### config.mk
export PLATFORM = asap7
export DESIGN_NAME = vga_rect_engine_flat
export DESIGN_NICKNAME = d
export VERILOG_FILES = /design/src/rtl/vga_rect_if.sv /design/src/rtl/vga_rect_engine.sv /design/src/flat_wrapper.sv
export SDC_FILE = /design/constraint.sdc
export NUM_CORES = 1
export LEC_CHECK = 0
export BUFFER_PORTS_ARGS = -buffer_cell BUFx2_ASAP7_75t_R
export CAP_MARGIN = 20
export CELL_PAD_IN_SITES_DETAIL_PLACEMENT = 0
export CELL_PAD_IN_SITES_GLOBAL_PLACEMENT = 2
export CORE_UTILIZATION = 35
export CORNER = BC
export CTS_CLUSTER_DIAMETER = 50
export DETAILED_ROUTE_END_ITERATION = 16
export PLACE_DENSITY_LB_ADDON = 0.1
export SLEW_MARGIN = 20
export SYNTH_ARGS = -nofsm -noshare
export SYNTH_HDL_FRONTEND = slang
export SYNTH_SLANG_ARGS = --single-unit
### constraint.sdc
# times in ps, capacitances in fF
create_clock -name clock -period 480 [get_ports clock]
set_input_delay 24 -clock clock [delete_from_list [all_inputs] [get_ports clock]]
set_output_delay 24 -clock clock [all_outputs]
set_load 3 [all_outputs]
### src/rtl/vga_rect_if.sv
`default_nettype none
// +----------------------------------------------------------------------------+
// | Module  : vga_rect_if                                                      |
// | Purpose : Command and pixel-write bundle for vga_rect_engine.               |
// | Revision: 1.0                                                              |
// +----------------------------------------------------------------------------+
interface vga_rect_if #(
    parameter int X_W      = 8,
    parameter int Y_W      = 7,
    parameter int COLOUR_W = 3
);
    logic                start;
    logic [1:0]          mode;
    logic [X_W-1:0]      x0;
    logic [Y_W-1:0]      y0;
    logic [X_W-1:0]      w;
    logic [Y_W-1:0]      h;
    logic [COLOUR_W-1:0] colour_in;
    logic                hold;
    logic [X_W-1:0]      x;
    logic [Y_W-1:0]      y;
    logic [COLOUR_W-1:0] colour;
    logic                plot;
    logic                busy;
    logic                done;

    modport master (
        output start, mode, x0, y0, w, h, colour_in, hold,
        input  x, y, colour, plot, busy, done
    );

    modport slave (
        input  start, mode, x0, y0, w, h, colour_in, hold,
        output x, y, colour, plot, busy, done
    );
endinterface
`default_nettype wire

### src/rtl/vga_rect_engine.sv
`default_nettype none
// +----------------------------------------------------------------------------+
// | Module  : vga_rect_engine                                                  |
// | Purpose : Raster-scans fill/outline/clear commands into clipped pixels.     |
// | Revision: 1.0                                                              |
// +----------------------------------------------------------------------------+
module vga_rect_engine #(
    parameter int X_W      = 8,
    parameter int Y_W      = 7,
    parameter int COLOUR_W = 3,
    parameter int SCREEN_W = 160,
    parameter int SCREEN_H = 120
) (
    input  logic       clock,
    input  logic       reset,
    vga_rect_if.slave  bus
);
    localparam logic [1:0] c_IDLE = 2'd0;
    localparam logic [1:0] c_DRAW = 2'd1;
    localparam logic [1:0] c_DONE = 2'd2;

    localparam logic [1:0] c_MODE_OUTLINE = 2'd1;
    localparam logic [1:0] c_MODE_CLEAR   = 2'd2;

    localparam logic [X_W-1:0] c_CLEAR_W = X_W'(SCREEN_W);
    localparam logic [Y_W-1:0] c_CLEAR_H = Y_W'(SCREEN_H);
    localparam logic [X_W:0]   c_LIM_X   = (X_W+1)'(SCREEN_W);
    localparam logic [Y_W:0]   c_LIM_Y   = (Y_W+1)'(SCREEN_H);

    logic [1:0]          r_state,   w_state_n;
    logic                r_outline, w_outline_n;
    logic [X_W-1:0]      r_x0,      w_x0_n;
    logic [Y_W-1:0]      r_y0,      w_y0_n;
    logic [X_W-1:0]      r_w,       w_w_n;
    logic [Y_W-1:0]      r_h,       w_h_n;
    logic [COLOUR_W-1:0] r_col_lat, w_col_n;
    logic [X_W-1:0]      r_cx,      w_cx_n;
    logic [Y_W-1:0]      r_cy,      w_cy_n;

    logic [X_W-1:0]      r_x;
    logic [Y_W-1:0]      r_y;
    logic [COLOUR_W-1:0] r_colour;
    logic                r_plot;

    logic                w_present;
    logic [X_W:0]        w_px;
    logic [Y_W:0]        w_py;
    logic                w_on_border;
    logic                w_plot_n;

    // Counters always hold the most recently presented position; a new
    // position is presented on every non-held DRAW edge and on the start edge.
    always_comb begin
        w_state_n   = r_state;
        w_outline_n = r_outline;
        w_x0_n      = r_x0;
        w_y0_n      = r_y0;
        w_w_n       = r_w;
        w_h_n       = r_h;
        w_col_n     = r_col_lat;
        w_cx_n      = r_cx;
        w_cy_n      = r_cy;
        w_present   = 1'b0;

        case (r_state)
            c_DRAW: begin
                if (!bus.hold) begin
                    if ((r_cx == r_w - X_W'(1)) && (r_cy == r_h - Y_W'(1))) begin
                        w_state_n = c_DONE;
                    end else begin
                        w_present = 1'b1;
                        if (r_cx == r_w - X_W'(1)) begin
                            w_cx_n = '0;
                            w_cy_n = r_cy + Y_W'(1);
                        end else begin
                            w_cx_n = r_cx + X_W'(1);
                        end
                    end
                end
            end
            default: begin
                w_state_n = c_IDLE;
                if (bus.start) begin
                    w_outline_n = (bus.mode == c_MODE_OUTLINE);
                    w_col_n     = bus.colour_in;
                    w_cx_n      = '0;
                    w_cy_n      = '0;
                    if (bus.mode == c_MODE_CLEAR) begin
                        w_x0_n = '0;
                        w_y0_n = '0;
                        w_w_n  = c_CLEAR_W;
                        w_h_n  = c_CLEAR_H;
                    end else begin
                        w_x0_n = bus.x0;
                        w_y0_n = bus.y0;
                        w_w_n  = bus.w;
                        w_h_n  = bus.h;
                    end
                    if ((w_w_n == '0) || (w_h_n == '0)) begin
                        w_state_n = c_DONE;
                    end else begin
                        w_state_n = c_DRAW;
                        w_present = 1'b1;
                    end
                end
            end
        endcase

        // One extra bit keeps right/bottom overflow from wrapping back on screen.
        w_px        = {1'b0, w_x0_n} + {1'b0, w_cx_n};
        w_py        = {1'b0, w_y0_n} + {1'b0, w_cy_n};
        w_on_border = (w_cx_n == '0) || (w_cx_n == w_w_n - X_W'(1)) ||
                      (w_cy_n == '0) || (w_cy_n == w_h_n - Y_W'(1));
        w_plot_n    = w_present && (w_px < c_LIM_X) && (w_py < c_LIM_Y) &&
                      (!w_outline_n || w_on_border);
    end

    always_ff @(posedge clock) begin
        if (reset) begin
            r_state   <= c_IDLE;
            r_outline <= 1'b0;
            r_x0      <= '0;
            r_y0      <= '0;
            r_w       <= '0;
            r_h       <= '0;
            r_col_lat <= '0;
            r_cx      <= '0;
            r_cy      <= '0;
            r_x       <= '0;
            r_y       <= '0;
            r_colour  <= '0;
            r_plot    <= 1'b0;
        end else begin
            r_state   <= w_state_n;
            r_outline <= w_outline_n;
            r_x0      <= w_x0_n;
            r_y0      <= w_y0_n;
            r_w       <= w_w_n;
            r_h       <= w_h_n;
            r_col_lat <= w_col_n;
            r_cx      <= w_cx_n;
            r_cy      <= w_cy_n;
            r_plot    <= w_plot_n;
            if (w_present) begin
                r_x      <= w_px[X_W-1:0];
                r_y      <= w_py[Y_W-1:0];
                r_colour <= w_col_n;
            end
        end
    end

    assign bus.x      = r_x;
    assign bus.y      = r_y;
    assign bus.colour = r_colour;
    assign bus.plot   = r_plot;
    assign bus.busy   = (r_state == c_DRAW);
    assign bus.done   = (r_state == c_DONE);
endmodule
`default_nettype wire

### src/flat_wrapper.sv
// flat-port wrapper written by rule: the top's interface ports become plain ports
module vga_rect_engine_flat 
#(
    parameter int X_W      = 8,
    parameter int Y_W      = 7,
    parameter int COLOUR_W = 3,
    parameter int SCREEN_W = 160,
    parameter int SCREEN_H = 120
)
  (clock, reset, bus_start, bus_mode, bus_x0, bus_y0, bus_w, bus_h, bus_colour_in, bus_hold, bus_x, bus_y, bus_colour, bus_plot, bus_busy, bus_done);
  vga_rect_if #(.X_W(X_W), .Y_W(Y_W), .COLOUR_W(COLOUR_W)) bus_i ();
  input  logic clock;
  input  logic reset;
  input wire logic [$bits(bus_i.start)-1:0] bus_start;
  input wire logic [$bits(bus_i.mode)-1:0] bus_mode;
  input wire logic [$bits(bus_i.x0)-1:0] bus_x0;
  input wire logic [$bits(bus_i.y0)-1:0] bus_y0;
  input wire logic [$bits(bus_i.w)-1:0] bus_w;
  input wire logic [$bits(bus_i.h)-1:0] bus_h;
  input wire logic [$bits(bus_i.colour_in)-1:0] bus_colour_in;
  input wire logic [$bits(bus_i.hold)-1:0] bus_hold;
  output wire logic [$bits(bus_i.x)-1:0] bus_x;
  output wire logic [$bits(bus_i.y)-1:0] bus_y;
  output wire logic [$bits(bus_i.colour)-1:0] bus_colour;
  output wire logic [$bits(bus_i.plot)-1:0] bus_plot;
  output wire logic [$bits(bus_i.busy)-1:0] bus_busy;
  output wire logic [$bits(bus_i.done)-1:0] bus_done;
  assign bus_i.start = bus_start;
  assign bus_i.mode = bus_mode;
  assign bus_i.x0 = bus_x0;
  assign bus_i.y0 = bus_y0;
  assign bus_i.w = bus_w;
  assign bus_i.h = bus_h;
  assign bus_i.colour_in = bus_colour_in;
  assign bus_i.hold = bus_hold;
  assign bus_x = bus_i.x;
  assign bus_y = bus_i.y;
  assign bus_colour = bus_i.colour;
  assign bus_plot = bus_i.plot;
  assign bus_busy = bus_i.busy;
  assign bus_done = bus_i.done;
  vga_rect_engine #(.X_W(X_W), .Y_W(Y_W), .COLOUR_W(COLOUR_W), .SCREEN_W(SCREEN_W), .SCREEN_H(SCREEN_H)) u_core (.clock(clock), .reset(reset), .bus(bus_i));
endmodule
### asap7_excerpts/config.mk
# From asap7/config.mk (excerpt)
# The design's config.mk overrides what is set with ?=.
export DONT_USE_CELLS          = *x1p*_ASAP7* *xp*_ASAP7*
export DONT_USE_CELLS          += SDF* ICG*
export IO_PLACER_H             ?= M4
export IO_PLACER_V             ?= M5
export PLACE_DENSITY ?= 0.60
export MIN_ROUTING_LAYER       ?= M2
export MIN_CLK_ROUTING_LAYER   ?= M4
export MAX_ROUTING_LAYER       ?= M7
### asap7_excerpts/tech.lef
# From asap7/lef/asap7_tech_1x_201209.lef (excerpt)
LAYER M1
  TYPE ROUTING ;
  DIRECTION VERTICAL ;
  PITCH 0.036 ;
  WIDTH 0.018 ;
END M1
LAYER M2
  TYPE ROUTING ;
  DIRECTION HORIZONTAL ;
  WIDTH 0.018 ;
  PITCH 0.045 0.036 ;
END M2
LAYER M3
  TYPE ROUTING ;
  DIRECTION VERTICAL ;
  PITCH 0.036 ;
  WIDTH 0.018 ;
END M3
LAYER M4
  TYPE ROUTING ;
  DIRECTION HORIZONTAL ;
  PITCH 0.048 ;
  WIDTH 0.024 ;
END M4
LAYER M5
  TYPE ROUTING ;
  DIRECTION VERTICAL ;
  PITCH 0.048 ;
  WIDTH 0.024 ;
END M5
LAYER M6
  TYPE ROUTING ;
  DIRECTION HORIZONTAL ;
  PITCH 0.064 ;
  WIDTH 0.032 ;
END M6
LAYER M7
  TYPE ROUTING ;
  DIRECTION VERTICAL ;
  PITCH 0.064 ;
  WIDTH 0.032 ;
  TYPE ROUTING ;
  DIRECTION VERTICAL ;
END M7
# From asap7/lef/asap7sc7p5t_28_R_1x_220121a.lef (excerpt)
SITE asap7sc7p5t
  CLASS CORE ;
  SIZE 0.054 BY 0.270 ;
END asap7sc7p5t
### asap7_excerpts/setRC.tcl
# From asap7/setRC.tcl (excerpt)
# kohm/um and fF/um, for estimates until the routed wires are extracted.
set_layer_rc -layer M2 -resistance 4.62311E-02 -capacitance 1.84542E-01
set_layer_rc -layer M3 -resistance 3.63251E-02 -capacitance 1.53955E-01
set_layer_rc -layer M4 -resistance 2.03083E-02 -capacitance 1.89434E-01
set_layer_rc -layer M5 -resistance 1.93005E-02 -capacitance 1.71593E-01
set_layer_rc -layer M6 -resistance 1.18619E-02 -capacitance 1.76146E-01
set_layer_rc -layer M7 -resistance 1.25311E-02 -capacitance 1.47030E-01
set_wire_rc -signal -resistance 3.23151E-02 -capacitance 1.73323E-01
set_wire_rc -clock -resistance 5.13971E-02 -capacitance 1.44549E-01
### asap7_excerpts/cells.lib
/* Excerpt of the cell library that the flow read, with its values unchanged. It holds, for a
   selection of cell families, the type with the most instances after synthesis. Some cells of the
   worst setup path after layout are included. Some of that path's arcs have their delay table, with
   only the index points near the path's slews and loads. Where several tables fit an arc's edges,
   the slowest sets its delay; tables that set no delay on this path are left out. All files have
   the units and conditions of the first. Everything else is left out. */
/* asap7/lib/NLDM/asap7sc7p5t_AO_RVT_FF_nldm_211120.lib.gz */
library (asap7sc7p5t_AO_RVT_FF_nldm_211120) {
  delay_model : table_lookup;
  capacitive_load_unit (1,ff);
  leakage_power_unit : "1pW";
  time_unit : "1ps";
  voltage_unit : "1V";
  input_threshold_pct_fall : 50;
  input_threshold_pct_rise : 50;
  nom_temperature : 0;
  nom_voltage : 0.77;
  output_threshold_pct_fall : 50;
  output_threshold_pct_rise : 50;
  slew_lower_threshold_pct_fall : 10;
  slew_lower_threshold_pct_rise : 10;
  slew_upper_threshold_pct_fall : 90;
  slew_upper_threshold_pct_rise : 90;
  operating_conditions (PVT_0P77V_0C) {
    process : 1;
    temperature : 0;
    voltage : 0.77;
  }
  cell (AO21x1_ASAP7_75t_R) {
    area : 0.08748;
    leakage_power () {
      value : 82.0151;
    }
    pin (Y) {
      direction : output;
      function : "(A1 * A2) + (B)";
    }
    pin (A1) {
      direction : input;
      capacitance : 0.620008;
    }
    pin (A2) {
      direction : input;
      capacitance : 0.634173;
    }
    pin (B) {
      direction : input;
      capacitance : 0.634463;
    }
  }
}
/* asap7/lib/NLDM/asap7sc7p5t_INVBUF_RVT_FF_nldm_220122.lib.gz */
library (asap7sc7p5t_INVBUF_RVT_FF_nldm_211120) {
  lu_table_template (delay_template_7x7_x1) {
    variable_1 : input_net_transition;
    variable_2 : total_output_net_capacitance;
  }
  cell (INVx1_ASAP7_75t_R) {
    area : 0.04374;
    leakage_power () {
      value : 32.6162;
    }
    pin (Y) {
      direction : output;
      function : "!A";
      timing () {
        related_pin : "A";
        timing_sense : negative_unate;
        timing_type : combinational;
        cell_fall (delay_template_7x7_x1) {
          index_1 ("5, 10, 20");
          index_2 ("0.72, 1.44");
          values ( \
            "4.69356, 6.37879", \
            "5.91043, 7.93671", \
            "7.4414, 10.1602" \
          );
        }
      }
    }
    pin (A) {
      direction : input;
      capacitance : 0.683716;
    }
  }
}
/* asap7/lib/NLDM/asap7sc7p5t_SIMPLE_RVT_FF_nldm_211120.lib.gz */
library (asap7sc7p5t_SIMPLE_RVT_FF_nldm_250407) {
  lu_table_template (delay_template_7x7) {
    variable_1 : input_net_transition;
    variable_2 : total_output_net_capacitance;
  }
  cell (AND2x2_ASAP7_75t_R) {
    area : 0.08748;
    cell_leakage_power : 91.3895;
    leakage_power () {
      value : 91.3895;
    }
    pin (Y) {
      direction : output;
      function : "(A * B)";
    }
    pin (A) {
      direction : input;
      capacitance : 0.565527;
    }
    pin (B) {
      direction : input;
      capacitance : 0.577011;
    }
  }
  cell (MAJx2_ASAP7_75t_R) {
    area : 0.13122;
    pin (Y) {
      direction : output;
      function : "(A * B) + (A * C) + (B * C)";
      timing () {
        related_pin : "A";
        timing_sense : positive_unate;
        timing_type : combinational;
        when : "(!B * C)";
        cell_rise (delay_template_7x7) {
          index_1 ("20, 40, 80");
          index_2 ("1.44, 2.88, 5.76");
          values ( \
            "21.0802, 23.6593, 28.0703", \
            "25.2244, 27.8291, 32.314", \
            "30.6566, 33.3296, 37.8426" \
          );
        }
      }
    }
    pin (A) {
      direction : input;
      capacitance : 0.660089;
    }
    pin (B) {
      direction : input;
      capacitance : 1.2507;
    }
    pin (C) {
      direction : input;
      capacitance : 1.07706;
    }
  }
  cell (NOR2x1_ASAP7_75t_R) {
    area : 0.08748;
    cell_leakage_power : 45.8729;
    leakage_power () {
      value : 45.8729;
    }
    pin (Y) {
      direction : output;
      function : "(!A * !B)";
    }
    pin (A) {
      direction : input;
      capacitance : 1.08944;
    }
    pin (B) {
      direction : input;
      capacitance : 1.10419;
    }
  }
  cell (OR2x2_ASAP7_75t_R) {
    area : 0.08748;
    pin (Y) {
      direction : output;
      function : "(A) + (B)";
      timing () {
        related_pin : "A";
        timing_sense : positive_unate;
        timing_type : combinational;
        cell_fall (delay_template_7x7) {
          index_1 ("5, 10");
          index_2 ("1.44, 2.88");
          values ( \
            "16.6202, 19.0773", \
            "17.8061, 20.2612" \
          );
        }
      }
    }
    pin (A) {
      direction : input;
      capacitance : 0.574119;
    }
    pin (B) {
      direction : input;
      capacitance : 0.572042;
    }
  }
  cell (XNOR2x2_ASAP7_75t_R) {
    area : 0.16038;
    pin (Y) {
      direction : output;
      function : "(A * B) + (!A * !B)";
      timing () {
        related_pin : "B";
        timing_sense : negative_unate;
        timing_type : combinational;
        when : "!A";
        cell_fall (delay_template_7x7) {
          index_1 ("10, 20");
          index_2 ("1.44, 2.88");
          values ( \
            "25.7601, 28.3497", \
            "27.6704, 30.2613" \
          );
        }
      }
    }
    pin (A) {
      direction : input;
      capacitance : 1.08224;
    }
    pin (B) {
      direction : input;
      capacitance : 1.01434;
    }
  }
}
/* asap7/lib/NLDM/asap7sc7p5t_SEQ_RVT_FF_nldm_220123.lib */
library (asap7sc7p5t_SEQ_RVT_FF_nldm_220123) {
  cell (DFFHQNx1_ASAP7_75t_R) {
    area : 0.2916;
    leakage_power () {
      value : 150.698;
    }
    pin (QN) {
      direction : output;
      function : "IQN";
    }
    pin (CLK) {
      direction : input;
      capacitance : 0.52201;
    }
    pin (D) {
      direction : input;
      capacitance : 0.62135;
    }
    ff (IQN,IQNN) {
      clocked_on : "CLK";
      next_state : "!D";
    }
  }
}
* Use of the excerpt's cells after synthesis *
cells by type
  cell                           number  area of all instances (um^2)
  DFFHQNx1                       70      20.412
  INVx1                          62      2.712
  AO21x1                         51      4.461
  NOR2x1                         49      4.287
  AND2x2                         36      3.149
  XNOR2x2                        31      4.972
  OR2x2                          11      0.962
  MAJx2                          10      1.312
  types not in the excerpt (39)  283     32.543
  all cells                      603     74.810

* Slew, load and delay along the final worst setup path *
With extracted wires. A load is pins plus wire; the timer also models wire resistance, so a delay can differ from the table's value at that load.

start of the path
  path type = register to register
  clock arrival at the launching flip-flop = 47.0 ps

arcs
  cell      arc      edge in and out  input wire delay (ps)  input transition (ps)  fanout  load (fF)  arc delay (ps)
  DFFHQNx1  CLK->QN  rise->rise       0.0                    16.9                   7       5.74       54.7
  AND5x2    B->Y     rise->rise       0.3                    42.8                   3       3.38       35.5
  XNOR2x2   B->Y     rise->fall       0.2                    18.2                   2       2.08       28.4
  AO211x2   A2->Y    fall->fall       0.1                    10.8                   3       2.52       20.1
  AO21x2    B->Y     fall->fall       0.2                    10.7                   4       2.95       22.0
  OA31x2    A1->Y    fall->fall       0.2                    12.0                   2       2.13       19.5
  OR3x1     C->Y     fall->fall       0.5                    12.2                   1       0.75       21.1
  OA21x2    B->Y     fall->fall       0.1                    9.6                    2       1.61       14.2
  OR2x2     A->Y     fall->fall       0.2                    8.8                    1       1.69       17.9
  FAx1      CI->CON  fall->rise       0.1                    8.9                    2       1.49       18.7
  MAJx2     A->Y     rise->rise       0.1                    32.8                   1       0.76       22.5
  INVx1     A->Y     rise->fall       0.1                    7.6                    1       1.13       6.3
  MAJx2     C->Y     fall->fall       0.1                    7.8                    2       2.53       22.1
  MAJx2     A->Y     fall->fall       0.2                    12.0                   1       1.14       20.3
  MAJx2     C->Y     fall->fall       0.1                    8.0                    1       1.95       21.1
  FAx1      CI->CON  fall->rise       0.2                    10.5                   2       1.99       21.8
  FAx1      CON->SN  rise->fall       0.0                    38.9                   1       0.79       14.0
  INVx1     A->Y     fall->rise       0.1                    23.2                   3       2.46       15.5
  OA211x2   B->Y     rise->rise       0.1                    20.2                   1       0.70       21.7
  OR3x1     A->Y     rise->rise       0.1                    7.9                    1       0.82       11.1
  AND4x2    B->Y     rise->rise       0.1                    7.5                    1       0.70       23.9

at the end point
  data arrival time = 502.4 ps
  required time = 519.9 ps
  setup slack = 17.5 ps

==> results.sh <==
export IMPL_yosysSeqAreaShare=0.273
export IMPL_grt_usage=0.0760
export IMPL_cp_cell_sequence="AND5x2 -> XNOR2x2 -> AO211x2 -> AO21x2 -> OA31x2 -> OR3x1 -> OA21x2 -> OR2x2 -> FAx1 -> MAJx2 -> INVx1 -> MAJx2 -> MAJx2 -> MAJx2 -> FAx1 -> INVx1 -> OA211x2 -> OR3x1 -> AND4x2"
export IMPL_die_area_um2=276
export IMPL_slowest_delay_ps=55
export IMPL_maxCapViolCount=0
export IMPL_rsz0062_at_grt="false"
export IMPL_crit_path_end_kind="flip-flop"
export IMPL_diodes=0
export IMPL_ir_worst_vdd_uv=2000
export IMPL_final_nets=704
export IMPL_cts_tree="built"
export IMPL_period_share=0.963
export IMPL_grt_overflow=0
export IMPL_p_leak_nw=54.9
export IMPL_htreeDepth=3
export IMPL_crit_required_ps=520
export IMPL_power_uw=660
export IMPL_final_common_cell="DFFHQNx1"
export IMPL_place_gp_congestion=0.563
export IMPL_rows=53
export IMPL_skew_ps=4.01
export IMPL_powerDensity_nw_per_um2=7950
export IMPL_layout_drive_gt1_share=0.398
export IMPL_syn_inst=603
export IMPL_ys_ff_latch=70
export IMPL_hp_class="in -> reg"
export IMPL_die_h_um=16.6
export IMPL_ys_types=47
export IMPL_clkLatencyLatePin_ps=49
export IMPL_final_min_clock_period_ps=462
export IMPL_worst_pin_slew_ps=183
export IMPL_status="finished, final reports clean"
export IMPL_postRouteAntennaNets=0
export IMPL_max_slew_margin=0.427
export IMPL_path_class="reg -> reg"
export IMPL_die_x_um=16.6
export IMPL_routed_wl_mm=1.72
export IMPL_slew_viol_final=0
export IMPL_portBuffers=59
export IMPL_drtIter0Drc=138
export IMPL_initial_core_util=0.359
export IMPL_yosysWarnings=1
export IMPL_cp_slowest_cell="DFFHQNx1"
export IMPL_crit_top_cell="MAJx2"
export IMPL_synth_avg_cell_area_um2=0.124
export IMPL_synth_area_um2=74.8
export IMPL_routed_via_density=7.02
export IMPL_final_cell_mix="DFFHQNx1 (69), BUFx2 (63), INVx1 (62)"
export IMPL_clock_sinks=70
export IMPL_fin_tns_setup_ps=0
export IMPL_cts_buffer_depth=2
export IMPL_grt_max_degree=44
export IMPL_critical_path_startpoint_type="flip-flop"
export IMPL_avgRoutedWirePerCell_um=2.23
export IMPL_critPathBufInv=2
export IMPL_drcViolationCount=0
export IMPL_pin_count=60
export IMPL_timing_fmax_mhz=2160
export IMPL_dp_final_hpwl_mm=1.35
export IMPL_hold_viol_final=0
export IMPL_setup_violations=0
export IMPL_critPathTopFamily="adder cells"
export IMPL_core_area_um2=209
export IMPL_cts_buffers=9
export IMPL_syn_nets=647
export IMPL_grt_pass1_vias=5084
export IMPL_arrival_ps=502
export IMPL_vias=5411
export IMPL_syn_to_final_growth_pct=11.0
export IMPL_grt_pass1_wl_mm=2.64
export IMPL_clockRootBuffer="BUFx4"
export IMPL_clk_pin_slew_ps=17
export IMPL_cts_setup_buffers=0
export IMPL_path_max_fanout=7
export IMPL_dr_pass1_iters=2
==> stage by stage <==
step,instances,setup slack [ps],utilization,hold slack [ps],cell area (um^2)
after detailed placement,752,12.4,0.386,44.7,80.6
after global placement,752,16.5,0.386,44.8,80.6
after global routing,771,1.75,0.398,0.491,83.0
final,771,17.5,0.398,3.28,83.0
after CTS,770,14.1,0.397,0.281,82.9
after floorplan,603,5.34,-,28.7,74.8
==> final timing paths <==
kind / start / endpoint / slack (ps) / cells past startpoint
max: u_core.r_w[1] / u_core.bus.plot / 18 / 19
min: bus_colour_in[1] / u_core.r_col_lat[1] / 3 / 4
max reg2reg: u_core.r_w[1] / u_core.bus.plot / 18 / 19
min reg2reg: u_core.r_y0[5] / u_core.r_y0[5] / 45 / 2
==> logic make-up after synthesis <==
| logic type | synth area share |
|---|---|
| fa+ha+maj | 0.0312 |
| buf+inv | 0.0815 |
| flops | 0.273 |
| simple gates | 0.290 |
| compound gates | 0.212 |
| xor+xnor | 0.113 |
==> report_power, final <==
| group | total [mW] | internal, mW | switching [mW] |
|---|---|---|---|
| Sequential | 0.251 | 0.241 | 0.0103 |
| Clock | 0.193 | 0.107 | 0.0860 |
| Combinational | 0.216 | 0.105 | 0.111 |
| Total | 0.660 | 0.453 | 0.207 |
==> flip-flops by register name, indices dropped and copies added (netlist names), 2 cells and up <==
signal / cells
u_core.r_state: 2
u_core.r_y0: 7
u_core.r_w: 8
u_core.r_cy: 7
u_core.bus.colour: 3
u_core.bus.x: 8
u_core.r_x0: 8
u_core.r_col_lat: 3
u_core.r_h: 7
u_core.bus.y: 7
u_core.r_cx: 8
==> repair_timing <==
action	4_1_cts	5_1_grt
setup endpoints to repair	0	1
gates resized for setup	0	1
endpoints found under the hold margin	2	1
hold buffers	2	1
==> routing by layer <==
metal / vias up / share of wire / GRT usage / routed length (um)
M1: 2151 / - / - / -
M6: 0 / 0 / 0 / 0
M7: - / 0 / 0 / 0
M3: 181 / 0.49 / 0.153 / 843
M5: 0 / 0.027 / 0.0220 / 47
M4: 42 / 0.049 / 0.0207 / 84
M2: 3037 / 0.43 / 0.173 / 741
==> worst register-to-register path, stage by stage (launching register included) <==
cell	delay, ps
DFFHQNx1	55
AND5x2	36
XNOR2x2	29
AO211x2	20
AO21x2	22
OA31x2	20
OR3x1	22
OA21x2	14
OR2x2	18
FAx1	19
MAJx2	23
INVx1	6
MAJx2	22
MAJx2	20
MAJx2	21
FAx1	36
INVx1	16
OA211x2	22
OR3x1	11
AND4x2	24
==> layout make-up <==
type / instances / area, um^2
clock buffer: 13 / 1.90
clock inverter: 3 / 0.248
fill: 1092 / 126
inverter: 63 / 2.77
multi-input combinational: 434 / 48.3
sequential: 70 / 20.4
tap: 106 / 3.09
timing repair buffer: 82 / 6.27
==> synth_stat cells (all sizes together) <==
| cell type | n | area (um^2) |
|---|---|---|
| OR4 | 8 | 0.831 |
| XOR2 | 16 | 2.58 |
| INV | 63 | 2.77 |
| AND3 | 23 | 2.03 |
| AND5 | 9 | 1.40 |
| MAJ | 10 | 1.31 |
| AND4 | 15 | 1.62 |
| OAI21 | 12 | 1.40 |
| DFFHQN | 70 | 20.4 |
| AO32 | 1 | 0.117 |
| OR3 | 27 | 2.45 |
| AO221 | 2 | 0.292 |
| NOR2 | 49 | 4.29 |
| AO211 | 2 | 0.467 |
| AOI22 | 1 | 0.146 |
| OA31 | 5 | 1.09 |
| XNOR2 | 36 | 5.85 |
| OR5 | 7 | 0.816 |
| NOR3 | 5 | 0.802 |
| AOI221 | 1 | 0.204 |
| NAND2 | 32 | 2.80 |
| OA22 | 2 | 0.292 |
| BUF | 36 | 3.32 |
| OA21 | 17 | 1.74 |
| NAND3 | 2 | 0.321 |
| AOI21 | 24 | 2.80 |
| AOI211 | 3 | 0.525 |
| FA | 5 | 1.02 |
| AND2 | 36 | 3.15 |
| OA211 | 19 | 2.22 |
| OR2 | 13 | 1.20 |
| AO21 | 52 | 4.56 |
No activity file was read; power rests on OpenSTA's default activity.
